This run uses the ASAP7 PDK with modified .lib files. The gates' delay, capacitance and power values were changed, so the results differ from those of the original ASAP7. The other PDK files (.lef, .gds, wire RC) are unchanged.

### config.mk
export PLATFORM = asap7
export DESIGN_NAME = hazard_ctrl
export DESIGN_NICKNAME = d
export VERILOG_FILES = /design/src/rtl/hazard_ctrl.sv
export SDC_FILE = /design/constraint.sdc
export NUM_CORES = 1
export LEC_CHECK = 0
export BC_NLDM_LIB_FILES = /design/modified/asap7sc7p5t_AO_RVT_FF_nldm_211120.lib /design/modified/asap7sc7p5t_INVBUF_RVT_FF_nldm_220122.lib /design/modified/asap7sc7p5t_OA_RVT_FF_nldm_211120.lib /design/modified/asap7sc7p5t_SIMPLE_RVT_FF_nldm_211120.lib /design/modified/asap7sc7p5t_SEQ_RVT_FF_nldm_220123.lib
export BUFFER_PORTS_ARGS = -buffer_cell BUFx2_ASAP7_75t_R
export CAP_MARGIN = 20
export CORE_MARGIN = 1.2
export CORE_UTILIZATION = 55
export CORNER = BC
export DETAILED_ROUTE_END_ITERATION = 7
export PLACE_DENSITY = 0.82
export SYNTH_ARGS = -nofsm -noshare
export SYNTH_HDL_FRONTEND = slang
export SYNTH_SLANG_ARGS = --single-unit
### constraint.sdc
# times in ps, capacitances in fF
create_clock -name clk -period 1120 [get_ports clk]
set_input_delay 56 -clock clk [delete_from_list [all_inputs] [get_ports clk]]
set_output_delay 56 -clock clk [all_outputs]
set_load 5 [all_outputs]
### src/rtl/hazard_ctrl.sv
// Hazard and sequencing controller for the 5-stage MIPS pipeline: load-use
// interlock, branch/jump flush, multi-cycle mult/div hold, EX forwarding, stats.
module hazard_ctrl #(
    parameter int unsigned MULDIV_CYCLES = 32,
    parameter int unsigned CNT_W         = 6
) (
    input  logic        clk,
    input  logic        rst_n,
    input  logic [4:0]  id_rs,
    input  logic [4:0]  id_rt,
    input  logic        id_uses_rt,
    input  logic        ex_mem_read,
    input  logic [4:0]  ex_rs,
    input  logic [4:0]  ex_rt,
    input  logic        ex_muldiv,
    input  logic        ex_branch_taken,
    input  logic        ex_jump,
    input  logic        mem_reg_write,
    input  logic [4:0]  mem_rd,
    input  logic        wb_reg_write,
    input  logic [4:0]  wb_rd,
    input  logic        clr_stats,
    output logic        pc_write,
    output logic        if_id_write,
    output logic        if_id_flush,
    output logic        id_ex_hold,
    output logic        id_ex_flush,
    output logic        ex_mem_bubble,
    output logic [1:0]  fwd_a,
    output logic [1:0]  fwd_b,
    output logic        muldiv_done,
    output logic        busy,
    output logic [15:0] stall_cycles,
    output logic [15:0] flush_events
);

    localparam logic [0:0] ST_RUN    = 1'b0;
    localparam logic [0:0] ST_MULDIV = 1'b1;

    localparam logic [1:0] FWD_RF  = 2'b00;
    localparam logic [1:0] FWD_MEM = 2'b10;
    localparam logic [1:0] FWD_WB  = 2'b01;

    logic [0:0]       state_q, state_d;
    logic [CNT_W-1:0] cnt_q, cnt_d;
    logic [15:0]      stall_q, stall_d;
    logic [15:0]      flush_q, flush_d;

    logic redirect;
    logic load_use;
    logic redirect_taken;

    assign redirect = ex_branch_taken | ex_jump;
    assign load_use = ex_mem_read && (ex_rt != 5'd0) &&
                      ((ex_rt == id_rs) || (id_uses_rt && (ex_rt == id_rt)));

    always_comb begin
        fwd_a = FWD_RF;
        if (mem_reg_write && (mem_rd != 5'd0) && (mem_rd == ex_rs)) begin
            fwd_a = FWD_MEM;
        end else if (wb_reg_write && (wb_rd != 5'd0) && (wb_rd == ex_rs)) begin
            fwd_a = FWD_WB;
        end
        fwd_b = FWD_RF;
        if (mem_reg_write && (mem_rd != 5'd0) && (mem_rd == ex_rt)) begin
            fwd_b = FWD_MEM;
        end else if (wb_reg_write && (wb_rd != 5'd0) && (wb_rd == ex_rt)) begin
            fwd_b = FWD_WB;
        end
    end

    always_comb begin
        pc_write       = 1'b1;
        if_id_write    = 1'b1;
        if_id_flush    = 1'b0;
        id_ex_hold     = 1'b0;
        id_ex_flush    = 1'b0;
        ex_mem_bubble  = 1'b0;
        muldiv_done    = 1'b0;
        redirect_taken = 1'b0;
        state_d        = state_q;
        cnt_d          = cnt_q;
        case (state_q)
            ST_RUN: begin
                if (redirect) begin
                    // wrong-path ID instruction is flushed, so its load-use is moot
                    if_id_flush    = 1'b1;
                    id_ex_flush    = 1'b1;
                    redirect_taken = 1'b1;
                end else if (ex_muldiv) begin
                    pc_write      = 1'b0;
                    if_id_write   = 1'b0;
                    id_ex_hold    = 1'b1;
                    ex_mem_bubble = 1'b1;
                    cnt_d         = CNT_W'(MULDIV_CYCLES - 2);
                    state_d       = ST_MULDIV;
                end else if (load_use) begin
                    pc_write    = 1'b0;
                    if_id_write = 1'b0;
                    id_ex_flush = 1'b1;
                end
            end
            default: begin
                if (cnt_q == '0) begin
                    muldiv_done = 1'b1;
                    state_d     = ST_RUN;
                end else begin
                    pc_write      = 1'b0;
                    if_id_write   = 1'b0;
                    id_ex_hold    = 1'b1;
                    ex_mem_bubble = 1'b1;
                    cnt_d         = cnt_q - 1'b1;
                end
            end
        endcase
    end

    always_comb begin
        stall_d = stall_q;
        flush_d = flush_q;
        if (clr_stats) begin
            stall_d = '0;
            flush_d = '0;
        end else begin
            if (!pc_write && (stall_q != '1)) stall_d = stall_q + 16'd1;
            if (redirect_taken && (flush_q != '1)) flush_d = flush_q + 16'd1;
        end
    end

    always_ff @(posedge clk or negedge rst_n) begin
        if (!rst_n) begin
            state_q <= ST_RUN;
            cnt_q   <= '0;
            stall_q <= '0;
            flush_q <= '0;
        end else begin
            state_q <= state_d;
            cnt_q   <= cnt_d;
            stall_q <= stall_d;
            flush_q <= flush_d;
        end
    end

    assign busy         = (state_q == ST_MULDIV);
    assign stall_cycles = stall_q;
    assign flush_events = flush_q;

endmodule

### asap7_excerpts/config.mk
# Excerpt of asap7/config.mk
# A value set with ?= is a default, which the design's own settings replace.
export DONT_USE_CELLS          = *x1p*_ASAP7* *xp*_ASAP7*
export DONT_USE_CELLS          += SDF* ICG*
export PLACE_DENSITY ?= 0.60
export MIN_ROUTING_LAYER       ?= M2
export MIN_CLK_ROUTING_LAYER   ?= M4
export MAX_ROUTING_LAYER       ?= M7
### asap7_excerpts/tech.lef
# Excerpt of asap7/lef/asap7_tech_1x_201209.lef
LAYER M1
  TYPE ROUTING ;
  DIRECTION VERTICAL ;
  PITCH 0.036 ;
  WIDTH 0.018 ;
END M1
LAYER M2
  TYPE ROUTING ;
  DIRECTION HORIZONTAL ;
  WIDTH 0.018 ;
  PITCH 0.045 0.036 ;
END M2
LAYER M3
  TYPE ROUTING ;
  DIRECTION VERTICAL ;
  PITCH 0.036 ;
  WIDTH 0.018 ;
END M3
LAYER M4
  TYPE ROUTING ;
  DIRECTION HORIZONTAL ;
  PITCH 0.048 ;
  WIDTH 0.024 ;
END M4
LAYER M5
  TYPE ROUTING ;
  DIRECTION VERTICAL ;
  PITCH 0.048 ;
  WIDTH 0.024 ;
END M5
LAYER M6
  TYPE ROUTING ;
  DIRECTION HORIZONTAL ;
  PITCH 0.064 ;
  WIDTH 0.032 ;
END M6
LAYER M7
  TYPE ROUTING ;
  DIRECTION VERTICAL ;
  PITCH 0.064 ;
  WIDTH 0.032 ;
  TYPE ROUTING ;
  DIRECTION VERTICAL ;
END M7
# Excerpt of asap7/lef/asap7sc7p5t_28_R_1x_220121a.lef
SITE asap7sc7p5t
  CLASS CORE ;
  SIZE 0.054 BY 0.270 ;
END asap7sc7p5t
### asap7_excerpts/setRC.tcl
# Excerpt of asap7/setRC.tcl
# kohm/um and fF/um, for estimates until the routed wires are extracted.
set_layer_rc -layer M2 -resistance 4.62311E-02 -capacitance 1.84542E-01
set_layer_rc -layer M3 -resistance 3.63251E-02 -capacitance 1.53955E-01
set_layer_rc -layer M4 -resistance 2.03083E-02 -capacitance 1.89434E-01
set_layer_rc -layer M5 -resistance 1.93005E-02 -capacitance 1.71593E-01
set_layer_rc -layer M6 -resistance 1.18619E-02 -capacitance 1.76146E-01
set_layer_rc -layer M7 -resistance 1.25311E-02 -capacitance 1.47030E-01
set_wire_rc -signal -resistance 3.23151E-02 -capacitance 1.73323E-01
set_wire_rc -clock -resistance 5.13971E-02 -capacitance 1.44549E-01
### asap7_excerpts/modified/cells.lib
/* modified .lib (not the original values) */
/* Excerpt of the modified library that the flow read. Cells: for some kinds of gate, the type with
   the most instances after synthesis of the first run. Some cells of the worst setup path after
   layout of the first run are included. Some of that path's arcs have their delay table, with only
   the index points near the path's slews and loads. Further tables are examples, with their first
   few index points only. Units and nominal conditions, the same in each file, are given once.
   Everything else is left out. */
/* /design/modified/asap7sc7p5t_AO_RVT_FF_nldm_211120.lib (modified) */
library (asap7sc7p5t_AO_RVT_FF_nldm_211120) {
  delay_model : table_lookup;
  capacitive_load_unit (1,ff);
  leakage_power_unit : "1pW";
  time_unit : "1ps";
  voltage_unit : "1V";
  nom_voltage : 0.77;
  lu_table_template (delay_template_7x7_x1) {
    variable_1 : input_net_transition;
    variable_2 : total_output_net_capacitance;
  }
  cell (AO21x1_ASAP7_75t_R) {
    area : 0.08748;
    leakage_power () {
      value : 55.7703;
    }
    pin (Y) {
      direction : output;
      function : "(A1 * A2) + (B)";
      timing () {
        related_pin : "A1";
        timing_sense : positive_unate;
        timing_type : combinational;
        cell_rise (delay_template_7x7_x1) {
          index_1 ("5, 10, 20");
          index_2 ("0.72, 1.44, 2.88");
          values ( \
            "20.181, 23.904, 30.5724", \
            "21.618, 25.347, 32.0066", \
            "23.9971, 27.7944, 34.5248" \
          );
        }
      }
    }
    pin (A1) {
      direction : input;
      capacitance : 0.657208;
    }
    pin (A2) {
      direction : input;
      capacitance : 0.672223;
    }
    pin (B) {
      direction : input;
      capacitance : 0.672531;
    }
  }
}
/* /design/modified/asap7sc7p5t_INVBUF_RVT_FF_nldm_220122.lib (modified) */
library (asap7sc7p5t_INVBUF_RVT_FF_nldm_211120) {
  lu_table_template (delay_template_7x7_x1) {
    variable_1 : input_net_transition;
    variable_2 : total_output_net_capacitance;
  }
  cell (BUFx2_ASAP7_75t_R) {
    area : 0.0729;
    leakage_power () {
      value : 47.8382;
    }
    pin (Y) {
      direction : output;
      function : "A";
      timing () {
        related_pin : "A";
        timing_sense : positive_unate;
        timing_type : combinational;
        cell_fall (delay_template_7x7_x1) {
          index_1 ("40, 80");
          index_2 ("2.88, 5.76");
          values ( \
            "42.9476, 49.6084", \
            "54.5154, 61.3596" \
          );
        }
      }
    }
    pin (A) {
      direction : input;
      capacitance : 0.519338;
    }
  }
  cell (INVx1_ASAP7_75t_R) {
    area : 0.04374;
    leakage_power () {
      value : 22.179;
    }
    pin (Y) {
      direction : output;
      function : "!A";
      timing () {
        related_pin : "A";
        timing_sense : negative_unate;
        timing_type : combinational;
        cell_fall (delay_template_7x7_x1) {
          index_1 ("40, 80, 160");
          index_2 ("5.76, 11.52");
          values ( \
            "38.9674, 58.4969", \
            "50.9465, 75.84", \
            "65.5565, 99.2969" \
          );
        }
      }
    }
    pin (A) {
      direction : input;
      capacitance : 0.704227;
    }
  }
}
/* /design/modified/asap7sc7p5t_OA_RVT_FF_nldm_211120.lib (modified) */
library (asap7sc7p5t_OA_RVT_FF_nldm_211120) {
  lu_table_template (delay_template_7x7_x1) {
    variable_1 : input_net_transition;
    variable_2 : total_output_net_capacitance;
  }
  cell (OA21x2_ASAP7_75t_R) {
    area : 0.10206;
    leakage_power () {
      value : 60.3804;
    }
    pin (Y) {
      direction : output;
      function : "(A1 * B) + (A2 * B)";
      timing () {
        related_pin : "A1";
        timing_sense : positive_unate;
        timing_type : combinational;
        cell_rise (delay_template_7x7_x1) {
          index_1 ("5, 10");
          index_2 ("1.44, 2.88");
          values ( \
            "29.9822, 34.8333", \
            "32.7837, 37.636" \
          );
        }
      }
    }
    pin (A1) {
      direction : input;
      capacitance : 0.618357;
    }
    pin (A2) {
      direction : input;
      capacitance : 0.64849;
    }
    pin (B) {
      direction : input;
      capacitance : 0.636321;
    }
  }
}
/* /design/modified/asap7sc7p5t_SIMPLE_RVT_FF_nldm_211120.lib (modified) */
library (asap7sc7p5t_SIMPLE_RVT_FF_nldm_250407) {
  lu_table_template (delay_template_7x7) {
    variable_1 : input_net_transition;
    variable_2 : total_output_net_capacitance;
  }
  power_lut_template (power_template_7x7) {
    variable_1 : input_transition_time;
    variable_2 : total_output_net_capacitance;
  }
  cell (AND3x1_ASAP7_75t_R) {
    area : 0.08748;
    cell_leakage_power : 32.886;
    leakage_power () {
      value : 32.886;
    }
    pin (Y) {
      direction : output;
      function : "(A * B * C)";
    }
    pin (A) {
      direction : input;
      capacitance : 0.463859;
    }
    pin (B) {
      direction : input;
      capacitance : 0.434837;
    }
    pin (C) {
      direction : input;
      capacitance : 0.458246;
    }
  }
  cell (AND4x1_ASAP7_75t_R) {
    area : 0.10206;
    pin (Y) {
      direction : output;
      function : "(A * B * C * D)";
      timing () {
        related_pin : "A";
        timing_sense : positive_unate;
        timing_type : combinational;
        cell_rise (delay_template_7x7) {
          index_1 ("40, 80");
          index_2 ("1.44, 2.88, 5.76");
          values ( \
            "46.8928, 54.7734, 68.3659", \
            "55.6463, 63.3688, 76.9446" \
          );
        }
      }
      timing () {
        related_pin : "D";
        timing_sense : positive_unate;
        timing_type : combinational;
        cell_rise (delay_template_7x7) {
          index_1 ("20, 40");
          index_2 ("2.88, 5.76");
          values ( \
            "49.1215, 62.4808", \
            "51.6449, 65.1382" \
          );
        }
      }
    }
    pin (A) {
      direction : input;
      capacitance : 0.466889;
    }
    pin (B) {
      direction : input;
      capacitance : 0.43584;
    }
    pin (C) {
      direction : input;
      capacitance : 0.434599;
    }
    pin (D) {
      direction : input;
      capacitance : 0.44734;
    }
  }
  cell (NAND2x1_ASAP7_75t_R) {
    area : 0.08748;
    cell_leakage_power : 32.8603;
    leakage_power () {
      value : 32.8603;
    }
    pin (Y) {
      direction : output;
      function : "(!A) + (!B)";
      timing () {
        related_pin : "A";
        timing_sense : negative_unate;
        timing_type : combinational;
        cell_rise (delay_template_7x7) {
          index_1 ("5, 10");
          index_2 ("0.72, 1.44, 2.88");
          values ( \
            "8.84063, 11.1232, 15.5602", \
            "10.7091, 13.0053, 17.4726" \
          );
        }
      }
      internal_power () {
        related_pin : "B";
        rise_power (power_template_7x7) {
          index_1 ("5, 10, 20");
          index_2 ("0.72, 1.44");
          values ( \
            "0.248632, 0.271836", \
            "0.226767, 0.246899", \
            "0.219037, 0.231081" \
          );
        }
      }
    }
    pin (A) {
      direction : input;
      capacitance : 1.07898;
    }
    pin (B) {
      direction : input;
      capacitance : 1.08055;
    }
  }
  cell (NOR2x1_ASAP7_75t_R) {
    area : 0.08748;
    cell_leakage_power : 36.2396;
    leakage_power () {
      value : 36.2396;
    }
    pin (Y) {
      direction : output;
      function : "(!A * !B)";
      timing () {
        related_pin : "A";
        timing_sense : negative_unate;
        timing_type : combinational;
        cell_rise (delay_template_7x7) {
          index_1 ("5, 10, 20");
          index_2 ("0.72, 1.44, 2.88");
          values ( \
            "8.92376, 11.4083, 16.2677", \
            "10.5267, 13.0905, 17.9742", \
            "12.5917, 15.6485, 21.0751" \
          );
        }
      }
    }
    pin (A) {
      direction : input;
      capacitance : 0.969602;
    }
    pin (B) {
      direction : input;
      capacitance : 0.982729;
    }
  }
  cell (OR3x1_ASAP7_75t_R) {
    area : 0.08748;
    cell_leakage_power : 31.3069;
    leakage_power () {
      value : 31.3069;
    }
    pin (Y) {
      direction : output;
      function : "(A) + (B) + (C)";
      timing () {
        related_pin : "A";
        timing_sense : positive_unate;
        timing_type : combinational;
        cell_rise (delay_template_7x7) {
          index_1 ("40, 80");
          index_2 ("5.76, 11.52");
          values ( \
            "60.3696, 91.4612", \
            "66.1687, 97.3184" \
          );
        }
      }
    }
    pin (A) {
      direction : input;
      capacitance : 0.68638;
    }
    pin (B) {
      direction : input;
      capacitance : 0.643846;
    }
    pin (C) {
      direction : input;
      capacitance : 0.678581;
    }
  }
  cell (TIEHIx1_ASAP7_75t_R) {
    area : 0.04374;
    cell_leakage_power : 0.665931;
    leakage_power () {
      value : 0.665931;
    }
    pin (H) {
      direction : output;
      function : "1";
    }
  }
  cell (XNOR2x2_ASAP7_75t_R) {
    area : 0.16038;
    cell_leakage_power : 64.8333;
    leakage_power () {
      value : 64.8333;
    }
    pin (Y) {
      direction : output;
      function : "(A * B) + (!A * !B)";
      timing () {
        related_pin : "A";
        timing_sense : non_unate;
        timing_type : combinational;
        cell_rise (delay_template_7x7) {
          index_1 ("5, 10, 20");
          index_2 ("1.44, 2.88, 5.76");
          values ( \
            "40.4338, 44.8553, 52.7933", \
            "42.6869, 47.1188, 55.0489", \
            "46.6302, 51.0565, 59.007" \
          );
        }
      }
      internal_power () {
        related_pin : "B";
        rise_power (power_template_7x7) {
          index_1 ("5, 10, 20");
          index_2 ("1.44, 2.88");
          values ( \
            "2.12689, 2.16046", \
            "2.10657, 2.13813", \
            "2.09426, 2.12644" \
          );
        }
      }
    }
    pin (A) {
      direction : input;
      capacitance : 1.14717;
    }
    pin (B) {
      direction : input;
      capacitance : 1.0752;
    }
  }
}
/* /design/modified/asap7sc7p5t_SEQ_RVT_FF_nldm_220123.lib (modified) */
library (asap7sc7p5t_SEQ_RVT_FF_nldm_220123) {
  lu_table_template (delay_template_7x7) {
    variable_1 : input_net_transition;
    variable_2 : total_output_net_capacitance;
  }
  power_lut_template (passive_power_template_7x1) {
    variable_1 : input_transition_time;
  }
  cell (DFFASRHQNx1_ASAP7_75t_R) {
    area : 0.37908;
    leakage_power () {
      value : 163.977;
    }
    pin (QN) {
      direction : output;
      function : "IQN";
      timing () {
        related_pin : "CLK";
        timing_sense : non_unate;
        timing_type : rising_edge;
        cell_rise (delay_template_7x7) {
          index_1 ("40, 80");
          index_2 ("2.88, 5.76");
          values ( \
            "91.5086, 107.768", \
            "100.155, 116.404" \
          );
        }
      }
    }
    pin (CLK) {
      direction : input;
      capacitance : 0.427679;
      internal_power () {
        when : "(!D * !RESETN * !SETN * !QN)";
        rise_power (passive_power_template_7x1) {
          index_1 ("5, 10");
          values ( \
            "0.451575, 0.445041" \
          );
        }
      }
    }
    pin (D) {
      direction : input;
      capacitance : 0.529915;
    }
    pin (RESETN) {
      direction : input;
      capacitance : 0.682473;
    }
    pin (SETN) {
      direction : input;
      capacitance : 0.989791;
    }
    ff (IQN,IQNN) {
      clear : "!SETN";
      clocked_on : "CLK";
      next_state : "!D";
      preset : "!RESETN";
    }
  }
}
(results with the modified .lib)
# Yosys cells after proc, flatten, opt, wreduce, memory -nomap -nowiden
# Cells that the tools add are included.
# Widths: inputs -> output; s select.
# classes
n_addsub,3
eq_ne,10
mux,28
n_bitwise,1
reduce_logical,21
# op_table
operator,n
$mux 16,4
$add 16x1->16 const B,2
$ne 16x16->1 const B,2
$eq 5x5->1,6
$mux 6,4
$mux 1,18
$reduce_bool 5->1,3
$logic_and 1x1->1,11
$logic_not 6->1,1
$reduce_bool 2->1,3
$sub 6x1->6 const B,1
$mux 2,2
$ne 2x2->1 const B,2
$reduce_and 3->1,1
$logic_not 1->1,1
$logic_or 1x1->1,1
$or 1x1->1,1
# word_totals
ff_bits,39
input_bits,40

# Depth between registers and ports, before layout
# Gate-level depths: netlist of the first run.
# logic_depth
ltp_word,12
mapped_depth,10
depth_no_buf,7

# Least setup slack after synthesis of the first run
# OpenSTA, ideal clock, no wires.
# synth_timing
path_kind,reg-to-reg
startpoint,reg flush_q[0] (netlist: flush_events[0])
endpoint,reg flush_q[13] (netlist: flush_events[13])
arrival_time_ps,460.1
t_required_ps,1094.9
setup_slack_ps,634.8
path_stages_with_launch,7
path_buffers,0
cell_sequence,DFFASRHQNx1 -> OR4x1 -> OR5x1 -> OAI21x1 -> OR3x1 -> XNOR2x2 -> AND2x2
# synth_via
elab_chain_len,3
elab_cells_between_ends,6
# synth_lines
item,line,source
"start, declared",47,"logic [15:0] flush_q, flush_d;"
"start signal, assigned",140,flush_q <= flush_d;
$add 16x1->16 or $ne 16x16->1 (tied branches),126,if (redirect_taken && (flush_q != '1)) flush_d = flush_q + 16'd1;
$mux 16 or $logic_and 1x1->1 (tied branches),126,
$mux 16 or $reduce_bool 2->1 (tied branches),n/a,
# Several ways; a longest one is shown, not always the timed one. The select of a mux whose other input is x is not followed.
# A chain may end at the register's enable or synchronous reset.

# Final worst setup path of the first run
# layout_timing
startpoint,reg cnt_q[0]
endpoint,out id_ex_hold
# layout_via
elab_chain_len,3
# layout_lines
item,line,source
"start, declared",45,"logic [CNT_W-1:0] cnt_q, cnt_d;"
"start signal, assigned",138,cnt_q <= cnt_d;
$logic_not 6->1,104,if (cnt_q == '0) begin
$mux 1,104,
$mux 1,83,case (state_q)
"end, declared",26,"output logic id_ex_hold,"
# Every way passes these cells.

# The excerpt's cells in the synthesized netlist of the first run
# synth_cells_by_type
cell_type,n,area_um2
INVx1,42,1.837
DFFASRHQNx1,39,14.784
NAND2x1,26,2.274
XNOR2x2,23,3.689
AND3x1,22,1.925
AO21x1,17,1.487
OR3x1,15,1.312
NOR2x1,14,1.225
BUFx2,13,0.948
AND4x1,7,0.714
OA21x2,7,0.714
TIEHIx1,1,0.044
types not in the excerpt (18),72,8.763
total,298,39.716

# Worst setup path after layout of the first run, arc by arc
# Loads are pin plus wire capacitance. Wire resistance can move a delay away from a plain table lookup.
# layout_launch
path_kind,reg-to-output
launch_clock_arrival_ps,67.2
# layout_arcs
cell_type,pins,edges,wire_delay_in_ps,in_slew_ps,fanout,load_cap_fF,arc_delay_ps,t_out_ps
DFFASRHQNx1,CLK -> QN,rise -> rise,0.0,40.4,7,5.65,107.0,174.2
AND4x1,A -> Y,rise -> rise,0.3,73.8,3,2.57,60.3,234.8
AND4x1,D -> Y,rise -> rise,0.1,35.5,5,4.29,57.5,292.4
OR3x1,A -> Y,rise -> rise,0.4,52.1,7,7.92,73.5,366.3
INVx1,A -> Y,rise -> fall,0.7,105.0,7,6.11,56.9,424.0
BUFx2,A -> Y,fall -> fall,0.7,75.9,1,5.15,58.4,483.1
# layout_path_end
arrival_time_ps,483.7
t_required_ps,1064.0
setup_slack_ps,580.3

(results with the modified .lib)
==> flow_metrics.py, run 1 <==
metrics = {
    "status": {
        "status": "finished, final reports clean",
    },
    "layout": {
        "num-nets-final": 450,
        "area_growth_pct": 21.4,
        "n_antenna_cell": 0,
        "regArea_um2": 14.8,
        "n_fill_cell": 379,
        "multiInputGateArea_um2": 21.3,
        "drive_above_1_share_pct": 38.2,
    },
    "worst_setup_path": {
        "crit_family": "simple AND/OR/NAND/NOR gates",
        "path_buf_inv": 2,
        "cp_slowest_cell": "DFFASRHQNx1",
        "reg2reg_depth": 7,
        "crit_path_end_kind": "output port",
        "crit_path_cell_trace": "AND4x1 -> AND4x1 -> OR3x1 -> INVx1 -> BUFx2",
        "cp_max_fo": 7,
        "cp_slowest_stage_delay_ps": 107,
        "arrival_ps": 484,
        "r2r_start": "cnt_q[0]$_DFFE_PN0P_",
        "timing.rr.end": "stall_cycles[0]$_DFFE_PN0P_",
        "crit_path_frequent_cell": "AND4x1",
        "critical_path_required_ps": 1064,
        "r2r_setup_slack_ps": 601,
        "critPathKind": "flop to output port",
        "worstSetupStartpointType": "flop",
    },
    "timing": {
        "worst_slew_pin_slew_ps": 184,
        "fin_tns_setup_ps": 0,
        "whs_ps": 5.10,
        "clock_skew_ps": 6.52,
        "slew_viol_final": 0,
        "period_minus_slack_ps": 540,
        "maxSlewHeadroom_pct": 42.6,
        "final-hold-violation-count": 0,
        "fmax_mhz": 1850,
        "rsz0062_at_grt": "false",
        "finalSetupViolCount": 0,
        "fin_crit_sh_pct": 48.2,
    },
    "clock_tree": {
        "htreeDepth": 2,
        "clock_latency_ps": 67,
        "post-cts-setup-buffer-count": 0,
        "clock_sinks": 39,
        "clk_path_buf_depth": 2,
        "clk_pin_slew_ps": 40,
        "tritoncts": "done",
        "cts_buffers": 5,
        "holdBufCountCts": 1,
        "cts_resized": 0,
        "root_buffer": "BUFx2",
    },
    "placed_design": {
        "io_buffers": 83,
        "gp_congestion": 0.584,
        "dpl.hpwl_um": 623,
    },
    "grt": {
        "grt_overflow": 0,
        "grt_usage_pct": 8.07,
        "grt_pass1_vias": 2826,
        "grt_max_degree": 40,
        "grt_pass1_wl_um": 1290,
    },
    "drt": {
        "wl_m3_um": 349,
        "wl_m4_um": 100,
        "via_per_inst": 6.25,
        "vias": 2945,
        "wl_m2_um": 277,
        "drt_iter0_drc": 38,
        "drcViolationCount": 0,
        "ant_nets": 0,
        "totalWireLength_um": 761,
        "wl_per_cell_um": 1.62,
        "first_pass_iters": 4,
    },
    "die": {
        "die_h_um": 10.9,
        "chipWidth_um": 10.9,
        "core.rowCount": 30,
        "start_util_pct": 58.2,
        "core-area_um2": 68.2,
        "pin_count": 84,
        "die_area_um2": 119,
    },
    "power_and_ir_drop": {
        "ir_worst_vdd_mv": 0.662,
        "power_frac_seq_pct": 44.1,
        "p_leak_nw": 14.6,
        "p_switching_uw": 42.9,
        "clkPwrFrac_pct": 17.9,
        "switching_share_pct": 32.8,
        "p_per_area_nw_per_um2": 2710,
        "combPwrFrac_pct": 38.0,
        "power.internal_uw": 88.0,
    },
    "logic_synthesis": {
        "synth_cell_type_count": 30,
        "netlist_area_um2": 39.7,
        "avgSynthCellArea_um2": 0.133,
        "ys_seq_area_share_pct": 37.2,
        "synth-seq-cells": 39,
        "syn_inst": 298,
        "yosysWarningCount": 1,
    },
    "flow_run": {
        "drv_cap": 0,
    },
    "hold_path": {
        "min_path_type": "primary input to async pin",
    },
}
==> through the flow <==
| stage | area [um2] | power [mW] | utilization [%] | setup WS [ps] | std cells |
|---|---|---|---|---|---|
| floorplan | 41.4 | 0.103 | - | 635 | 336 |
| global placement | 47.6 | 0.108 | 69.7 | 622 | 462 |
| detailed placement | 47.6 | 0.109 | 69.7 | 613 | 462 |
| finish | 48.2 | 0.131 | 70.7 | 580 | 471 |
| global route | 48.2 | 0.135 | 70.7 | 564 | 471 |
| CTS | 48.2 | 0.132 | 70.7 | 580 | 471 |
==> placed cells by master (no fill, tap or decap) <==
master        n
AOI21x1       3
INVx1        42
AOI22x1       3
AND5x1        3
BUFx3         1
OR2x2         7
AND3x1       22
TIEHIx1      39
OR3x1        15
INVx3         1
AND3x2        5
XNOR2x1       1
OA21x2        7
XNOR2x2      23
AO21x1       17
AND4x1        7
INVx2         2
OR4x1        12
AO211x2       1
AOI211x1      1
AND2x2        5
NAND2x1      26
OR5x1         5
OA211x2       3
XOR2x2       11
NOR3x1        1
OA22x2        1
OAI21x1       4
DFFASRHQNx1  39
BUFx2        90
NOR2x1       14
==> flip-flops by register name, summed over array words and instances (netlist names) <==
name and flops:
flush_events 16, cnt_q 6, stall_cycles 16, busy 1
==> cells by family after synthesis <==
family | count (synthesis) | synth area share (%)
compound gates | 40 | 11.0
other cells | 1 | 0.110
simple gates | 122 | 28.5
xor+xnor | 35 | 14.2
flops | 39 | 37.2
buf+inv | 61 | 8.99
==> area by class of cell <==
cell class              count  share of cell area (%)
clock buffers               6                   0.907
clock inverters             2                   0.272
inverters                  43                    3.93
multi-input cells         197                    44.2
flip-flops and latches     39                    30.7
well taps                  60                    3.63
tie cells                  39                    3.54
repair buffers             85                    12.9
==> synthesized netlist by cell type <==
cell | instances | area share, %
AND4x1 | 7 | 1.8
OA22x2 | 1 | 0.37
AOI21x1 | 3 | 0.88
AND3x2 | 5 | 1.3
BUFx6f | 5 | 1.8
OA211x2 | 3 | 0.88
AOI22x1 | 3 | 1.1
OR3x1 | 15 | 3.3
NAND2x1 | 26 | 5.7
AO21x1 | 17 | 3.7
AO211x2 | 1 | 0.59
AND5x1 | 3 | 0.88
AOI211x1 | 1 | 0.44
XNOR2x2 | 23 | 9.3
INVx2 | 1 | 0.15
OR2x2 | 7 | 1.5
INVx1 | 42 | 4.6
XOR2x2 | 11 | 4.4
OR4x1 | 12 | 3.1
TIEHIx1 | 1 | 0.11
OR5x1 | 5 | 1.5
OAI21x1 | 4 | 1.2
NOR2x1 | 14 | 3.1
DFFASRHQNx1 | 39 | 37
OA21x2 | 7 | 1.8
NOR3x1 | 1 | 0.40
AND2x2 | 5 | 1.1
AND3x1 | 22 | 4.8
BUFx2 | 13 | 2.4
XNOR2x1 | 1 | 0.44
==> power groups by stage <==
stage          Clock, mW  Sequential [mW]  Combinational [mW]
3_5_place_dp           0           0.0590              0.0497
2_1_floorplan          0           0.0570              0.0458
5_1_grt           0.0256           0.0581              0.0518
3_3_place_gp           0           0.0588              0.0494
4_1_cts           0.0241           0.0576              0.0499
6_report          0.0235           0.0576              0.0497
==> how the worst max path moves through the flow <==
stage                                           start                            to  slack [ps]  depth (start not counted)
after floorplan           flush_events[0]$_DFFE_PN0P_  flush_events[13]$_DFFE_PN0P_         635                          6
after global placement    flush_events[0]$_DFFE_PN0P_  flush_events[13]$_DFFE_PN0P_         622                          6
after detailed placement  flush_events[0]$_DFFE_PN0P_  flush_events[13]$_DFFE_PN0P_         613                          6
after CTS                        cnt_q[0]$_DFFE_PN0P_                 ex_mem_bubble         580                          5
after global routing             cnt_q[0]$_DFFE_PN0P_                    id_ex_hold         564                          5
final                            cnt_q[0]$_DFFE_PN0P_                    id_ex_hold         580                          5
==> routing by layer <==
layer	track usage, %	share of wire [%]	vias up
M3	15.3	46	185
M1	-	-	1169
M7	0	0	-
M2	16.7	36	1549
M5	2.89	4.5	0
M4	4.72	13	42
M6	0	0	0
(Power assumes the default switching activity.)
==> run 2: changes to the inputs <==
Settings changed: CORE_UTILIZATION 55 to 49, PLACE_DENSITY 0.82 to 0.78.
Clock period 1120 ps to 441 ps, I/O delays scaled along.
(results with the modified .lib)
==> flow_metrics.py, run 2 (synthesized netlist as in run 1, its figures left out) <==
metrics = {
    "status": {
        "status": "finished, final reports clean",
    },
    "drt": {
        "via_per_inst": 5.94,
        "wl_m2_um": 286,
        "drcViolationCount": 0,
        "first_pass_iters": 4,
        "drt_iter0_drc": 77,
        "totalWireLength_um": 836,
        "vias": 3054,
        "wl_per_cell_um": 1.63,
        "wl_m4_um": 119,
        "wl_m3_um": 398,
        "ant_nets": 0,
    },
    "clock_tree": {
        "clock_latency_ps": 66,
        "clk_pin_slew_ps": 39,
        "root_buffer": "BUFx2",
        "htreeDepth": 2,
        "clk_path_buf_depth": 2,
        "tritoncts": "done",
        "cts_buffers": 5,
        "clock_sinks": 39,
    },
    "layout": {
        "n_antenna_cell": 0,
        "final_cell_mix": "BUFx2 (93), INVx1 (40), DFFASRHQNx1 (39), TIEHIx1 (39), BUFx3 (37)",
        "layout_commonest_cell": "BUFx2",
        "area_growth_pct": 30.7,
        "num-nets-final": 490,
        "finalInstanceArea_um2": 51.9,
        "drive_above_1_share_pct": 44.2,
        "n_fill_cell": 436,
        "multiInputGateArea_um2": 21.4,
        "regArea_um2": 14.8,
    },
    "placed_design": {
        "post-place-ws_ps": 8.17,
        "gp_congestion": 0.557,
        "io_buffers": 83,
        "dpl.hpwl_um": 692,
        "placed_cell_area_um2": 50.7,
    },
    "timing": {
        "period_minus_slack_ps": 438,
        "slew_viol_final": 0,
        "worst_slew_pin_slew_ps": 183,
        "fin_crit_sh_pct": 99.3,
        "final-hold-violation-count": 0,
        "fmax_mhz": 2280,
        "finalSetupViolCount": 0,
        "maxSlewHeadroom_pct": 42.9,
        "rsz0062_at_grt": "true",
        "worst_slack_ps": 3.16,
        "whs_ps": 5.68,
        "clock_skew_ps": 5.69,
        "fin_tns_setup_ps": 0,
    },
    "die": {
        "die_area_um2": 130,
        "pin_count": 84,
        "start_util_pct": 51.6,
        "die_h_um": 11.4,
        "core-area_um2": 77.0,
        "chipWidth_um": 11.4,
        "core.rowCount": 32,
    },
    "grt": {
        "grt_usage_pct": 7.86,
        "grt_pass1_vias": 3089,
        "grt_overflow": 0,
        "grt_max_degree": 40,
        "grt_pass1_wl_um": 1390,
    },
    "worst_setup_path": {
        "critPathKind": "flop to flop",
        "worstSetupStartpointType": "flop",
        "arrival_ps": 486,
        "crit_path_end_kind": "flop",
        "cp_max_fo": 4,
        "critical_path_required_ps": 489,
    },
    "power_and_ir_drop": {
        "ir_worst_vdd_mv": 2.06,
        "p_leak_nw": 17.1,
        "p_per_area_nw_per_um2": 6800,
    },
    "hold_path": {
        "min_path_type": "primary input to flop",
    },
    "flow_run": {
        "drv_cap": 0,
    },
}
==> run 2: cell types whose count changed in the layout (fill, tap and decap cells not counted), sizes merged <==
cell | before | now
INV | 45 | 44
BUF | 91 | 131
==> run 2: power by group <==
group          leakage, nW  total (mW)  switching (mW)  internal [mW]
Clock                0.177      0.0576          0.0381         0.0195
Combinational         13.5       0.159          0.0700         0.0892
Sequential            3.48       0.136         0.00551          0.130
==> run 2: worst paths after layout <==
check                                                 start                            to  slack, ps  cells after the start
worst max-delay path            flush_events[2]$_DFFE_PN0P_  flush_events[12]$_DFFE_PN0P_          3                      6
worst min-delay path                              clr_stats   stall_cycles[7]$_DFFE_PN0P_          6                      4
worst max register to register  flush_events[2]$_DFFE_PN0P_  flush_events[12]$_DFFE_PN0P_          3                      6
worst min register to register         cnt_q[5]$_DFFE_PN0P_          cnt_q[5]$_DFFE_PN0P_         63                      1
max in group asynchronous                             rst_n  stall_cycles[10]$_DFFE_PN0P_        383                      3
min in group asynchronous                             rst_n   flush_events[0]$_DFFE_PN0P_         14                      3
==> run 2: repair_timing <==
action                                 4_1_cts  5_1_grt
setup buffers                                0        5
hold buffers                                 4        0
setup endpoints to repair                    0       17
resized for setup                            0        1
endpoints found under the hold margin       43        0
==> run 2: cell type report <==
class	count	area share [%]
Inverter	43	3.74
Tie cell	39	3.29
Timing Repair Buffer	125	18.7
Clock buffer	6	0.843
Tap cell	64	3.60
Sequential cell	39	28.5
Multi-Input combinational cell	197	41.2
Clock inverter	1	0.140
==> run 2: layer usage <==
layer  vias up  GRT usage [%]  part of all wire, %
M3         183           15.8                   48
M2        1595           15.5                   34
M7           -              0                    0
M6           0              0                    0
M5           0           2.35                  3.7
M1        1247              -                    -
M4          29           4.78                   14
==> run 2: critical path, stage by stage, from the launching register on <==
cell,delay (ps)
DFFASRHQNx1,82
OR4x1,66
OR5x1,83
OR3x1,74
OR4x1,71
NAND2x1,14
AND3x1,30
==> run 2: through the flow <==
stage	total power, mW	utilization, %	instances
after floorplan	0.262	-	336
after global placement	0.294	65.8	498
after detailed placement	0.296	65.8	498
after CTS	0.352	66.8	509
after global routing	0.364	67.4	514
final	0.353	67.4	514
==> run 3: changes to the inputs <==
Settings changed: BUFFER_PORTS_ARGS -buffer_cell BUFx2_ASAP7_75t_R to not set, CORE_UTILIZATION 49 to 55, CTS_CLUSTER_DIAMETER set to 15, DONT_BUFFER_PORTS set to 1, PLACE_DENSITY 0.78 to 0.75.
(results with the modified .lib)
==> flow_metrics.py, run 3 (synthesized netlist as in run 1, its figures left out) <==
metrics = {
    "status": {
        "status": "finished with violations",
        "violations": "negative setup slack",
    },
    "clock_tree": {
        "clk_path_buf_depth": 2,
        "clock_sinks": 39,
        "cts_buffers": 5,
        "clock_latency_ps": 66,
        "tritoncts": "done",
        "htreeDepth": 2,
        "root_buffer": "BUFx2",
        "clk_pin_slew_ps": 40,
    },
    "drt": {
        "ant_nets": 0,
        "via_per_inst": 6.73,
        "totalWireLength_um": 844,
        "drcViolationCount": 0,
        "drt_iter0_drc": 61,
        "vias": 2929,
        "first_pass_iters": 2,
        "wl_per_cell_um": 1.94,
    },
    "timing": {
        "rsz0062_at_grt": "true",
        "worst_slew_pin_slew_ps": 162,
        "maxSlewHeadroom_pct": 49.5,
        "finalSetupViolCount": 1,
        "fin_crit_sh_pct": 100,
        "clock_skew_ps": 5.60,
        "worst_slack_ps": -0.562,
        "final-hold-violation-count": 0,
        "slew_viol_final": 0,
        "period_minus_slack_ps": 442,
        "fmax_mhz": 2260,
    },
    "die": {
        "chipWidth_um": 10.9,
        "die_area_um2": 119,
        "pin_count": 84,
        "start_util_pct": 58.2,
        "core-area_um2": 68.2,
        "core.rowCount": 30,
        "die_h_um": 10.9,
    },
    "worst_setup_path": {
        "arrival_ps": 487,
        "critical_path_required_ps": 486,
        "cp_max_fo": 4,
        "crit_path_end_kind": "flop",
        "critPathKind": "flop to flop",
        "worstSetupStartpointType": "flop",
    },
    "layout": {
        "num-nets-final": 414,
        "n_antenna_cell": 0,
        "drive_above_1_share_pct": 32.8,
        "area_growth_pct": 17.1,
        "layout_commonest_cell": "INVx1",
        "final_cell_mix": "INVx1 (41), DFFASRHQNx1 (39), TIEHIx1 (39)",
    },
    "flow_run": {
        "drv_cap": 0,
    },
    "hold_path": {
        "min_path_type": "primary input to flop",
    },
    "placed_design": {
        "gp_congestion": 0.558,
        "io_buffers": 0,
        "dpl.hpwl_um": 652,
        "post-place-ws_ps": 9.23,
    },
    "power_and_ir_drop": {
        "p_per_area_nw_per_um2": 7370,
        "p_leak_nw": 14.8,
        "power_uw": 343,
        "ir_worst_vdd_mv": 1.75,
    },
    "grt": {
        "grt_pass1_wl_um": 1320,
        "grt_max_degree": 36,
        "grt_pass1_vias": 2790,
        "grt_usage_pct": 8.44,
        "grt_overflow": 0,
    },
}
run 3: changes by cell type in the layout (fill, tap and decap cells not counted), sizes merged:
| cell | change |
|---|---|
| BUF | -76 |
| AOI211 | +1 |
run 3: metal layers:
metal | track usage [%] | wire length [um] | vias up
M7 | 0 | 0 | -
M6 | 0 | 0 | 0
M5 | 2.75 | 45 | 0
M4 | 4.16 | 109 | 46
M3 | 17.4 | 411 | 216
M2 | 16.8 | 278 | 1567
M1 | - | - | 1100
run 3: layout make-up:
type,instances,area (um2)
Multi-Input combinational cell,198,21.6
Fill cell,386,21.7
Timing Repair Buffer,48,4.16
Tap cell,60,1.75
Inverter,43,1.92
Clock buffer,7,0.510
Sequential cell,39,14.8
Clock inverter,1,0.0583
Tie cell,39,1.71
run 3: worst paths after layout:
check / startpoint / end / slack [ps] / cells after the start
setup / recovery: flush_events[1]$_DFFE_PN0P_ / flush_events[10]$_DFFE_PN0P_ / -0.6 / 6
hold / removal: clr_stats / stall_cycles[7]$_DFFE_PN0P_ / 6 / 4
setup reg to reg: flush_events[1]$_DFFE_PN0P_ / flush_events[10]$_DFFE_PN0P_ / -0.6 / 6
hold reg to reg: cnt_q[5]$_DFFE_PN0P_ / cnt_q[5]$_DFFE_PN0P_ / 63 / 1
max in group asynchronous: rst_n / stall_cycles[7]$_DFFE_PN0P_ / 303 / 6
min in group asynchronous: rst_n / stall_cycles[15]$_DFFE_PN0P_ / 23 / 5
run 3: timing repair:
item,4_1_cts,5_1_grt
endpoints found under the hold margin,43,4
cloned,0,3
endpoints found under the setup margin,2,14
hold buffers,8,1
gates resized for setup,0,3
pin swaps,0,3
setup buffers,1,2
run 3: critical path, stage by stage (launching register included):
cell and delay [ps]:
DFFASRHQNx1 85, OR4x1 66, OR5x1 85, OR3x1 74, OR2x2 56, XNOR2x1 21
AND2x2 33
run 3: through the flow:
step,cells,hold WS (ps),area [um2],setup TNS [ps],utilization (%)
after CTS,429,0.856,45.8,0,67.1
after detailed placement,412,-6.17,44.6,0,65.3
final,435,6.05,46.5,-0.562,68.1
after floorplan,336,-6.35,41.5,-426,-
after global placement,412,-6.18,44.6,0,65.3
after global routing,435,4.18,46.5,-40.8,68.1
run 3: power by group:
part           switching (mW)  internal (mW)  total (mW)
combinational          0.0640         0.0819       0.146
sequential            0.00574          0.130       0.136
clock                  0.0391         0.0216      0.0606
total                   0.109          0.234       0.343
